## config.mk

```make
export PLATFORM = ihp-sg13g2
export DESIGN_NAME = rtype_seq_ctrl
export DESIGN_NICKNAME = d
export VERILOG_FILES = /design/src/rtl/rtype_seq_ctrl.sv
export SDC_FILE = /design/constraint.sdc
export NUM_CORES = 1
export LEC_CHECK = 0
export ABC_CLOCK_PERIOD_IN_PS = 920
export BUFFER_PORTS_ARGS = -buffer_cell sg13g2_buf_2
export CORE_UTILIZATION = 50
export CTS_BUF_LIST = sg13g2_buf_4 sg13g2_buf_8 sg13g2_buf_16
export DETAILED_ROUTE_END_ITERATION = 6
export PLACE_DENSITY = 0.78
export SLEW_MARGIN = 30
export SYNTH_ARGS = -nofsm -noshare
export SYNTH_HDL_FRONTEND = slang
export SYNTH_SLANG_ARGS = --single-unit
```

## constraint.sdc

```tcl
create_clock -name clk -period 0.92 [get_ports clk]
set_input_delay 0.184 -clock clk [delete_from_list [all_inputs] [get_ports clk]]
set_output_delay 0.184 -clock clk [all_outputs]
set_load 0.01 [all_outputs]
```

## src/rtl/rtype_seq_ctrl.sv

```systemverilog
// Multi-cycle sequencer for an RV32 R-type datapath: byte-serial fetch,
// R-type validation, then DECODE/EXEC/WB control of the register file and ALU.
module rtype_seq_ctrl #(
  parameter int IMEM_AW = 5
) (
  input  logic                 clk,
  input  logic                 reset,
  input  logic                 start,
  output logic [IMEM_AW-1:0]   imem_addr,
  input  logic [7:0]           imem_rdata,
  output logic [31:0]          instr,
  output logic [4:0]           rs1_addr,
  output logic [4:0]           rs2_addr,
  output logic [4:0]           rd_addr,
  output logic [3:0]           alu_op,
  output logic                 rf_we,
  output logic                 busy,
  output logic                 done,
  output logic                 illegal,
  output logic [IMEM_AW-2:0]   instr_count
);

  localparam int CW = IMEM_AW - 1;
  localparam logic [IMEM_AW-1:0] ADDR_ONE = IMEM_AW'(1);
  localparam logic [IMEM_AW-1:0] PC_STEP  = IMEM_AW'(4);
  localparam logic [CW-1:0]      CNT_ONE  = CW'(1);
  localparam logic [6:0]         OP_RTYPE = 7'b0110011;
  localparam logic [6:0]         F7_BASE  = 7'b0000000;
  localparam logic [6:0]         F7_ALT   = 7'b0100000;

  typedef enum logic [2:0] {
    S_IDLE, S_FETCH, S_DECODE, S_EXEC, S_WB, S_DONE
  } state_t;

  state_t              state_q, state_d;
  logic [IMEM_AW-1:0]  pc_q, pc_d;
  logic [IMEM_AW-1:0]  addr_q, addr_d;
  logic [2:0]          k_q, k_d;
  logic [31:0]         instr_q, instr_d;
  logic [4:0]          rs1_q, rs1_d, rs2_q, rs2_d, rd_q, rd_d;
  logic [3:0]          alu_op_q, alu_op_d;
  logic                illegal_q, illegal_d;
  logic [CW-1:0]       count_q, count_d;
  logic [IMEM_AW-1:0]  pc_inc;

  // NOTE: every signal written here gets its default first, so no path can
  // leave a value unassigned and infer a latch.
  always_comb begin
    state_d   = state_q;
    pc_d      = pc_q;
    addr_d    = addr_q;
    k_d       = k_q;
    instr_d   = instr_q;
    rs1_d     = rs1_q;
    rs2_d     = rs2_q;
    rd_d      = rd_q;
    alu_op_d  = alu_op_q;
    illegal_d = illegal_q;
    count_d   = count_q;
    pc_inc    = pc_q + PC_STEP;

    case (state_q)
      S_IDLE: begin
        if (start) begin
          state_d   = S_FETCH;
          pc_d      = '0;
          addr_d    = '0;
          k_d       = 3'd0;
          count_d   = '0;
          illegal_d = 1'b0;
        end
      end
      S_FETCH: begin
        // Bytes arrive one cycle behind the address, lowest address first,
        // so shifting left leaves the first byte in instr[31:24].
        if (k_q != 3'd0) instr_d = {instr_q[23:0], imem_rdata};
        if (k_q < 3'd3)  addr_d  = addr_q + ADDR_ONE;
        if (k_q == 3'd4) begin
          state_d = S_DECODE;
          k_d     = 3'd0;
        end else begin
          k_d = k_q + 3'd1;
        end
      end
      S_DECODE: begin
        rs1_d    = instr_q[19:15];
        rs2_d    = instr_q[24:20];
        rd_d     = instr_q[11:7];
        alu_op_d = {instr_q[30], instr_q[14:12]};
        if (instr_q == 32'h0) begin
          state_d = S_DONE;
        end else if (instr_q[6:0] != OP_RTYPE) begin
          illegal_d = 1'b1;
          state_d   = S_DONE;
        end else if (instr_q[31:25] != F7_BASE && instr_q[31:25] != F7_ALT) begin
          illegal_d = 1'b1;
          state_d   = S_DONE;
        end else if (instr_q[31:25] == F7_ALT &&
                     instr_q[14:12] != 3'b000 && instr_q[14:12] != 3'b101) begin
          illegal_d = 1'b1;
          state_d   = S_DONE;
        end else begin
          state_d = S_EXEC;
        end
      end
      S_EXEC: state_d = S_WB;
      S_WB: begin
        if (count_q != '1) count_d = count_q + CNT_ONE;
        pc_d    = pc_inc;
        addr_d  = pc_inc;
        k_d     = 3'd0;
        // A wrapped pc means the last word in memory has just retired.
        state_d = (pc_inc == '0) ? S_DONE : S_FETCH;
      end
      S_DONE:  state_d = S_IDLE;
      default: state_d = S_IDLE;
    endcase
  end

  // NOTE: state registers use non-blocking assignments so every flop samples
  // the pre-edge value of its peers; the reset clears all of them, including
  // the held decode fields, so outputs are defined straight out of reset.
  always_ff @(posedge clk) begin
    if (!reset) begin
      state_q   <= S_IDLE;
      pc_q      <= '0;
      addr_q    <= '0;
      k_q       <= 3'd0;
      instr_q   <= 32'h0;
      rs1_q     <= 5'd0;
      rs2_q     <= 5'd0;
      rd_q      <= 5'd0;
      alu_op_q  <= 4'd0;
      illegal_q <= 1'b0;
      count_q   <= '0;
    end else begin
      state_q   <= state_d;
      pc_q      <= pc_d;
      addr_q    <= addr_d;
      k_q       <= k_d;
      instr_q   <= instr_d;
      rs1_q     <= rs1_d;
      rs2_q     <= rs2_d;
      rd_q      <= rd_d;
      alu_op_q  <= alu_op_d;
      illegal_q <= illegal_d;
      count_q   <= count_d;
    end
  end

  assign imem_addr   = addr_q;
  assign instr       = instr_q;
  assign rs1_addr    = rs1_q;
  assign rs2_addr    = rs2_q;
  assign rd_addr     = rd_q;
  assign alu_op      = alu_op_q;
  assign rf_we       = (state_q == S_WB) && (rd_q != 5'd0);
  assign busy        = (state_q == S_FETCH) || (state_q == S_DECODE) ||
                       (state_q == S_EXEC)  || (state_q == S_WB);
  assign done        = (state_q == S_DONE);
  assign illegal     = illegal_q;
  assign instr_count = count_q;

endmodule

```

==> results of run 1 <==
==> kinds of logic after synthesis <==
family,after synthesis,share of synthesized area [%]
flops,70,54.56
xor+xnor,4,0.9238
buf+inv,33,4.965
other cells,1,0.1155
simple gates,154,21.16
compound gates,123,17.98
mux,1,0.2887
==> through the flow <==
step / instance area, um2 / util [%] / instances
detailed placement: 8404 / 68.55 / 621
floorplan: 6893 / - / 455
global placement: 8404 / 68.55 / 621
CTS: 11260 / 91.82 / 750
==> timing repair <==
action	CTS
hold buffers	9
hold endpoints to repair	10
resized for setup	167
setup buffers	97
endpoints found under the setup margin	132
pin swaps	20
==> metrics.txt, run 1 <==
Post-Syn Area=6285 um2; Top FF cell, synth=dfrbpq_1; Ys Warns=1; post-detailed-placement half-perimeter wirelength=11.50 mm; cell accounting for the most synthesized area=dfrbpq_1; die height=147.1 um; clk sink count=70; Max H-tree Level=4; Gate Count Post-Synth=386; worst ep type=output port; top-area cell type share of the netlist area=54.56%; CTS Buffer Depth=2; I/O Pins=75; top-count cell post-synth=dfrbpq_1; register area share after synthesis=54.56%; Yosys reg bits=70; initial antenna violation count=0; Log Error=[ERROR DPL-0033] detailed placement checks failed during check placement.; initial core utilization=51.27%; Worst EP post-GRT repair=busy; clock buffer count from CTS=17; status=did not finish; most instantiated cells after synthesis=dfrbpq_1 (70), a21oi_1 (69), nand2_1 (64); Avg Inst Size Synth=16.28 um2; CTS Root Cell=buf_4; Site Rows=29; post-place setup slack=-0.2503 ns; failing step=global routing; PortBufs=74; RD Place Congestion=0.5172; top post-synthesis cells by area=dfrbpq_1 (55%), a21oi_1 (10%), nand2_1 (7.4%); Die X=147.1 um; count of different cell masters after synthesis=35; largest net degree at the start of global routing=17
==> inputs of run 2 (changes only) <==
==> config.mk (replaced) <==
export PLATFORM = ihp-sg13g2
export DESIGN_NAME = rtype_seq_ctrl
export DESIGN_NICKNAME = d
export VERILOG_FILES = /design/src/rtl/rtype_seq_ctrl.sv
export SDC_FILE = /design/constraint.sdc
export NUM_CORES = 1
export LEC_CHECK = 0
export ABC_CLOCK_PERIOD_IN_PS = 1200
export BUFFER_PORTS_ARGS = -buffer_cell sg13g2_buf_2
export CORE_UTILIZATION = 35
export DETAILED_ROUTE_END_ITERATION = 6
export PLACE_DENSITY_LB_ADDON = 0.15
export SLEW_MARGIN = 30
export SYNTH_ARGS = -nofsm -noshare
export SYNTH_HDL_FRONTEND = slang
export SYNTH_SLANG_ARGS = --single-unit
==> constraint.sdc (replaced) <==
create_clock -name clk -period 1.2 [get_ports clk]
set_input_delay 0.24 -clock clk [delete_from_list [all_inputs] [get_ports clk]]
set_output_delay 0.24 -clock clk [all_outputs]
set_load 0.01 [all_outputs]
==> metrics.txt, run 2 <==
routed wl Metal3=6.703 mm; Critical Path RT=1.40 ns; worst vdd ir=7.861 mV; Reg-to-Reg Start=instr[28]; status=complete, but fails checks; Final Cycle Share=98.40%; initial core utilization=35.60% (-16 points); initial drt markers=163; Nets=600; R2R depth=5; max-fanout violation count=1; initial antenna violation count=0; fmax=846.9 MHz; failing checks=max-fanout violations; Metal4 WL=249 um; Clock Pin Slew Worst Setup and Hold Paths=0.04 ns; die height=169.0 um (+15%); Post-Syn Area=6285 um2 (unchanged); Largest register FFs=32; clk sink count=70 (unchanged); DRC Markers=0; internal reg-to-reg setup slack=0.02 ns; Rel. slew slack=91.63%; Pins Over Slew Limit=0; fillers=1,125; Worst Hold Depth=3; largest net degree at the start of global routing=17; PortBufs=74 (unchanged); Hold-fix buffers, CTS=0 (-9); tap cells=0; area grow syn2layout=31.29%; CTS tree=done; top-count cell post-synth=dfrbpq_1; most instantiated cells after synthesis=dfrbpq_1 (70), a21oi_1 (69), nand2_1 (64); top post-synthesis cells by area=dfrbpq_1 (55%), a21oi_1 (10%), nand2_1 (7.4%); count of different cell masters after synthesis=35 (unchanged); Pwr Total=5.142 mW; final std cells w/o fill=597; share of layout cells above drive strength 1=21.61%; PD cells=623.2 nW/um2; setup violators final=0; Register Area=3446 um2; vias in the first global route=3,546; CTS Root Cell=buf_4; Setup Crit Path Kind=reg -> reg; I/O Pins=75 (unchanged); FF-to-FF End=state_q[1]; DP Area=7626 um2 (-9.3%); core area=17,650 um2; RD Place Congestion=0.5167 (about the same); Tmin final=1.181 ns; worst-path maximum fanout=3; most common cell after layout, fill and taps aside=buf_2; RSZ-0062 raised after global routing=yes; WP data arrival=1.38 ns; number of vias per cell=5.487; clock buffer count from CTS=17 (unchanged); Ys Warns=1 (unchanged); Yosys reg bits=70 (unchanged); full die area=28,560 um2; cell accounting for the most synthesized area=dfrbpq_1; post-route cell area=8252 um2; Hold Startpoint=imem_rdata[7]; wire per inst=23.76 um; HP Class=in -> reg; top-area cell type share of the netlist area=54.56% (unchanged); Avg Inst Size Synth=16.28 um2 (unchanged); final core area utilization=46.74%; register area share after synthesis=54.56% (unchanged); DR pass1 iterations=5; total grt overflow=0; critical path capture point type=flop; skew final=0.009603 ns; Startpoint Class=flop; Routed Antenna Nets=0; Metal2 Routed Length=7.230 mm; setup tns final=0 ns; Die X=169.0 um (+15%); clock latency on the worst-skew pair=0.34 ns; final hold violation count=0; P_leak=613.9 nW; Site Rows=35 (+21%); placed insts=560 (-9.8%); Worst-Margin Slew=0.2098 ns; Max H-tree Level=4 (unchanged); Gate Count Post-Synth=386 (unchanged); final wirelength=14.18 mm; ant diodes=0; max cap viols=0; post-detailed-placement half-perimeter wirelength=10.98 mm (-4.5%); CTS Buffer Depth=2 (unchanged); DR vias=3,276; Global Route Usage Sum=6.984%; multi-input logic area=2575 um2; Top FF cell, synth=dfrbpq_1; first-pass GRT wire length=22.64 mm; commonest cells after routing, fill and taps aside=buf_2 (87), tiehi (70), a21oi_1 (68), nand2_1 (63), dfrbpq_1 (61); Worst Hold Path EP=instr[7]
run 2: worst max-delay path by stage:
| stage | slack, ns | from | endpoint |
|---|---|---|---|
| 3_3_place_gp | 0.08 | instr[25] | state_q[1] |
| 6_report | 0.02 | instr[28] | state_q[1] |
| 2_1_floorplan | 0.19 | instr[25] | state_q[1] |
| 5_1_grt | -0.06 | instr[28] | state_q[1] |
| 4_1_cts | -0.009 | rd_addr[2] | rf_we |
| 3_5_place_dp | 0.04 | instr[25] | state_q[1] |
run 2: worst max-delay path: stages, from the launching register on:
cell	delay, ns
dfrbpq_2	0.19
or4_1	0.21
nor4_2	0.19
nand4_1	0.22
mux2_1	0.17
nor3_2	0.06
run 2: metrics by stage:
stage	worst slack, ns	hold WS [ns]
6_report	0.01921	0.07490
5_1_grt	-0.06210	0.04120
4_1_cts	-0.008829	0.06188
3_5_place_dp	0.03503	0.2837
3_3_place_gp	0.07948	0.2880
2_1_floorplan	0.1925	0.2898
run 2: routing by layer:
layer	track usage, %	share of wire (%)
Metal2	16.86	51
Metal3	11.63	47
Metal4	0	1.8
Metal5	0	0
run 2: kinds of logic after synthesis:
logic type,count (synthesis),share of synthesized area [%]
multiplexers,1,0.2887
flip-flops,70,54.56
AND/OR/NAND/NOR,154,21.16
other,1,0.1155
AO/OA/AOI/OAI,123,17.98
XOR/XNOR,4,0.9238
buffers and inverters,33,4.965
run 2: power by group:
part	internal (mW)	switching, mW
combinational	0.0806	0.172
clock	1.03	0.668
sequential	3.18	0.0143
total	4.29	0.855
run 2: area by class of cell:
| cell class | instances | area share (%) |
|---|---|---|
| Clock buffer | 17 | 4.749 |
| Clock inverter | 10 | 0.6596 |
| Tie cell | 70 | 6.157 |
| Sequential cell | 70 | 41.75 |
| Multi-Input combinational cell | 282 | 31.20 |
| Inverter | 6 | 0.3958 |
| Timing Repair Buffer | 142 | 15.08 |
run 2: timing repair:
item,CTS,global route
gates cloned,0,0
setup buffers,5,5
setup endpoints to repair,3,26
pin swaps,4,8
resized for setup,14,13
Note: power is estimated with default switching activity, not from simulation.
==> inputs of run 3 (changes only) <==
--- a/config.mk
+++ b/config.mk
@@ -9,6 +9,7 @@
 export BUFFER_PORTS_ARGS = -buffer_cell sg13g2_buf_2
 export CORE_UTILIZATION = 35
 export DETAILED_ROUTE_END_ITERATION = 6
+export MAX_ROUTING_LAYER = Metal4
 export PLACE_DENSITY_LB_ADDON = 0.15
 export SLEW_MARGIN = 30
 export SYNTH_ARGS = -nofsm -noshare
==> metrics.txt, run 3 (synthesis results as in run 2) <==
status=complete, but fails checks; failing checks=max-fanout violations; Clock Pin Slew Worst Setup and Hold Paths=0.04 ns (about the same); PD cells=623.1 nW/um2 (about the same); Startpoint Class=flop; CTS Root Cell=buf_4; commonest cells after routing, fill and taps aside=buf_2 (87), tiehi (70), a21oi_1 (68), nand2_1 (63), dfrbpq_1 (61); Max H-tree Level=4 (unchanged); PortBufs=74 (unchanged); Reg-to-Reg Start=instr[28]; CP cell instances=or4_1 -> nor4_2 -> nand4_1 -> mux2_1 -> nor3_2; fillers=1,125 (unchanged); slowest stage delay, CP=0.23 ns (about the same); vias in the first global route=3,570 (+0.68%); placed insts=560 (unchanged); CTS tree=done; setup tns final=0 ns (unchanged); core area=17,650 um2 (unchanged); DRC Markers=0 (unchanged); final std cells w/o fill=597 (unchanged); Largest register FFs=32 (unchanged); share of layout cells above drive strength 1=21.61% (unchanged); Rel. slew slack=91.63% (about the same); area grow syn2layout=31.29% (unchanged); worst-path maximum fanout=3 (unchanged); I/O Pins=75 (unchanged); fmax=842.7 MHz (-0.49%); largest net degree at the start of global routing=17 (unchanged); CP delay by family, top=simple AND/OR/NAND/NOR gates; skew final=0.008923 ns (-0.0006801 ns); total grt overflow=0 (unchanged); number of vias per cell=5.538 (+0.92%); Site Rows=35 (unchanged); clock latency on the worst-skew pair=0.34 ns (about the same); Pwr Total=5.142 mW (about the same); most common cell after layout, fill and taps aside=buf_2; Critical Path RT=1.40 ns (about the same); DR vias=3,306 (+0.92%); first-pass GRT wire length=22.69 mm (+0.23%); clk sink count=70 (unchanged); worst vdd ir=7.836 mV (-0.32%); DR pass1 iterations=4 (-1); Worst-Margin Slew=0.2099 ns (+0.0001140 ns); final core area utilization=46.74% (unchanged); P_leak=613.9 nW (unchanged); CP Launch Point=instr[28]; wire per inst=23.77 um (about the same); tap cells=0 (unchanged); final hold violation count=0 (unchanged); die height=169.0 um (unchanged); initial antenna violation count=0 (unchanged); Routed Antenna Nets=0 (unchanged); max cap viols=0 (unchanged); WP data arrival=1.39 ns (about the same); setup violators final=0 (unchanged); Pins Over Slew Limit=0 (unchanged); final wirelength=14.19 mm (about the same); Nets=600 (unchanged); Worst path slowest cell=nand4_1; post-detailed-placement half-perimeter wirelength=10.98 mm (unchanged); clock buffer count from CTS=17 (unchanged); ant diodes=0 (unchanged); initial core utilization=35.60% (unchanged); max-fanout violation count=1 (unchanged); Hold Startpoint=imem_rdata[7]; Tmin final=1.187 ns (+0.005845 ns); Die X=169.0 um (unchanged); CTS Buffer Depth=2 (unchanged); Global Route Usage Sum=9.691% (+2.7 points); critical path capture point type=flop; RSZ-0062 raised after global routing=yes; full die area=28,560 um2 (unchanged); initial drt markers=159 (-2.5%); HP Class=in -> reg; Setup Crit Path Kind=reg -> reg; Buffers & Inverters on Critical Path=0 (unchanged); RD Place Congestion=0.6451 (+25%); Final Cycle Share=98.89% (+0.49 points)
[run 3: power breakdown]
group	total [mW]	switching [mW]	internal [mW]
Sequential	3.19	0.0142	3.18
Combinational	0.253	0.172	0.0806
Clock	1.70	0.668	1.03
Total	5.14	0.854	4.29
[run 3: worst paths after layout]
path / end / slack (ns) / cells after the start
setup / recovery: state_q[1] / 0.01 / 5
hold / removal: instr[7] / 0.07 / 3
setup reg to reg: state_q[1] / 0.01 / 5
hold reg to reg: rs2_addr[0] / 0.29 / 2
[run 3: worst register-to-register path, stage by stage (launching register included)]
cell,delay (ns)
dfrbpq_2,0.19
or4_1,0.21
nor4_2,0.20
nand4_1,0.23
mux2_1,0.17
nor3_2,0.06
[run 3: area by class of cell]
cell class	count	area [um2]	share of cell area, %
clock buffers	17	391.9	4.749
multi-input cells	282	2575	31.20
tie cells	70	508.0	6.157
repair buffers	142	1245	15.08
inverters	6	32.66	0.3958
flip-flops and latches	70	3446	41.75
clock inverters	10	54.43	0.6596
[run 3: what timing repair did]
action | 4_1_cts | 5_1_grt
hold buffers | 0 | 0
setup endpoints to repair | 3 | 26
gates resized for setup | 14 | 13
setup buffers | 5 | 5
pin swaps | 4 | 8
gates cloned | 0 | 0
[run 3: stage by stage]
| step | cell area, um2 | worst slack (ns) | hold slack (ns) |
|---|---|---|---|
| after floorplan | 6786 | 0.1925 | 0.2898 |
| after global placement | 7626 | 0.07948 | 0.2880 |
| after detailed placement | 7626 | 0.03503 | 0.2837 |
| after CTS | 8174 | -0.008829 | 0.06188 |
| after global routing | 8252 | -0.06210 | 0.04131 |
| final | 8252 | 0.01336 | 0.07460 |
[run 3: metal layers]
layer	wire, um	global-route usage, %
Metal2	7145	16.84
Metal3	6731	11.63
Metal4	312	0
Metal5	0	-
==> inputs of run 4 (changes only) <==
--- a/config.mk
+++ b/config.mk
@@ -9,9 +9,10 @@
 export BUFFER_PORTS_ARGS = -buffer_cell sg13g2_buf_2
 export CORE_UTILIZATION = 35
 export DETAILED_ROUTE_END_ITERATION = 6
+export HOLD_SLACK_MARGIN = 0.1
 export MAX_ROUTING_LAYER = Metal4
 export PLACE_DENSITY_LB_ADDON = 0.15
-export SLEW_MARGIN = 30
+export SLEW_MARGIN = 20
 export SYNTH_ARGS = -nofsm -noshare
 export SYNTH_HDL_FRONTEND = slang
 export SYNTH_SLANG_ARGS = --single-unit
==> metrics.txt, run 4 (synthesis results as in run 2) <==
clock buffer count from CTS=17 (unchanged); CTS tree=done; failing checks=max-fanout violations; largest net degree at the start of global routing=17 (unchanged); DR pass1 iterations=4 (unchanged); full die area=28,560 um2 (unchanged); die height=169.0 um (unchanged); DRC Markers=0 (unchanged); fmax=843.2 MHz (about the same); Rel. slew slack=91.63% (unchanged); most common cell after layout, fill and taps aside=buf_2; initial drt markers=139 (-13%); ant diodes=0 (unchanged); initial core utilization=35.60% (unchanged); final wirelength=14.25 mm (+0.42%); Nets=609 (+1.5%); worst vdd ir=7.836 mV (about the same); Clock Pin Slew Worst Setup and Hold Paths=0.03 ns (about the same); Final Cycle Share=98.83% (about the same); placed insts=560 (unchanged); Global Route Usage Sum=9.734% (+0.044 points); DP Area=7626 um2 (unchanged); first-pass GRT wire length=22.84 mm (+0.67%); PortBufs=74 (unchanged); setup violators final=0 (unchanged); worst-path maximum fanout=3 (unchanged); area grow syn2layout=33.63%; Max H-tree Level=4 (unchanged); final worst slack=0.01405 ns (+0.0006907 ns); tap cells=0 (unchanged); skew final=0.009051 ns (+0.0001279 ns); WP data arrival=1.39 ns (about the same); commonest cells after routing, fill and taps aside=buf_2 (87), tiehi (70), a21oi_1 (68), nand2_1 (63), dfrbpq_1 (61); core area=17,650 um2 (unchanged); Site Rows=35 (unchanged); Die X=169.0 um (unchanged); RSZ-0062 raised after global routing=yes; wire per inst=23.51 um (-1.1%); max cap viols=0 (unchanged); P_leak=609.2 nW (-0.77%); CTS Buffer Depth=2 (unchanged); CTS Root Cell=buf_4; DR vias=3,324 (+0.54%); Worst Hold Depth=3 (unchanged); number of vias per cell=5.485 (-0.95%); post-route cell area=8399 um2 (+1.8%); RD Place Congestion=0.6451 (unchanged); clk sink count=70 (unchanged); Startpoint Class=flop; Worst-Margin Slew=0.2099 ns (unchanged); status=complete, but fails checks; post-detailed-placement half-perimeter wirelength=10.98 mm (unchanged); worst hold slack=0.1717 ns (+0.09713 ns); critical path capture point type=flop; Critical Path RT=1.40 ns (about the same); HP Class=in -> reg; max-fanout violation count=1 (unchanged); initial antenna violation count=0 (unchanged); PD cells=614.4 nW/um2 (-1.4%); final std cells w/o fill=606 (+1.5%); Largest register FFs=32 (unchanged); I/O Pins=75 (unchanged); share of layout cells above drive strength 1=21.29% (-0.32 points); Tmin final=1.186 ns (-0.0006907 ns); post-place setup slack=0.03503 ns (unchanged); Routed Antenna Nets=0 (unchanged); R2R depth=5 (unchanged); vias in the first global route=3,588 (+0.50%); clock latency on the worst-skew pair=0.34 ns (about the same); Setup Crit Path Kind=reg -> reg; total grt overflow=0 (unchanged); Pins Over Slew Limit=0 (unchanged); final hold violation count=0 (unchanged)
## run 4: path summary, 6_finish.rpt
path	slack [ns]	end	start
worst max-delay path	0.01	state_q[1]	instr[28]
worst min-delay path	0.17	state_q[0]	start
worst max register to register	0.01	state_q[1]	instr[28]
worst min register to register	0.29	rs2_addr[0]	rs2_addr[0]
## run 4: stage by stage
| step | TNS, ns | total power [mW] | utilization [%] |
|---|---|---|---|
| floorplan | 0 | 3.383 | - |
| global placement | 0 | 3.461 | 43.20 |
| detailed placement | 0 | 3.464 | 43.20 |
| CTS | -0.008829 | 5.190 | 47.13 |
| global route | -0.1919 | 5.326 | 47.57 |
| finish | 0 | 5.160 | 47.57 |
## run 4: area by class of cell
class / instances / area [um2]
Inverter: 6 / 32.66
Timing Repair Buffer: 151 / 1392
Multi-Input combinational cell: 282 / 2575
Clock buffer: 17 / 391.9
Clock inverter: 10 / 54.43
Sequential cell: 70 / 3446
Tie cell: 70 / 508.0
Fill cell: 1110 / 9255
## run 4: layer usage
layer	global-route usage (%)	share of wire [%]	up-vias	wire [um]
Metal5	-	0	-	0
Metal4	0	2.3	0	327
Metal3	11.54	47	70	6678
Metal2	17.10	51	1488	7244
Metal1	-	-	1766	-
## run 4: repair_timing
action                                  in CTS  in global routing
pin swaps                                    4                  8
endpoints found under the setup margin       3                 26
setup buffers                                5                  5
hold endpoints to repair                     9                  0
hold buffers                                 9                  0
resized for setup                           14                 13
gates cloned                                 0                  0
## run 4: critical path: stages (launching register included)
cell      delay (ns)
dfrbpq_2        0.19
or4_1           0.21
nor4_2          0.20
nand4_1         0.23
mux2_1          0.17
nor3_2          0.06
## run 4: power by group
part | internal [mW] | switching (mW)
combinational | 0.0962 | 0.174
sequential | 3.18 | 0.0142
clock | 1.03 | 0.668
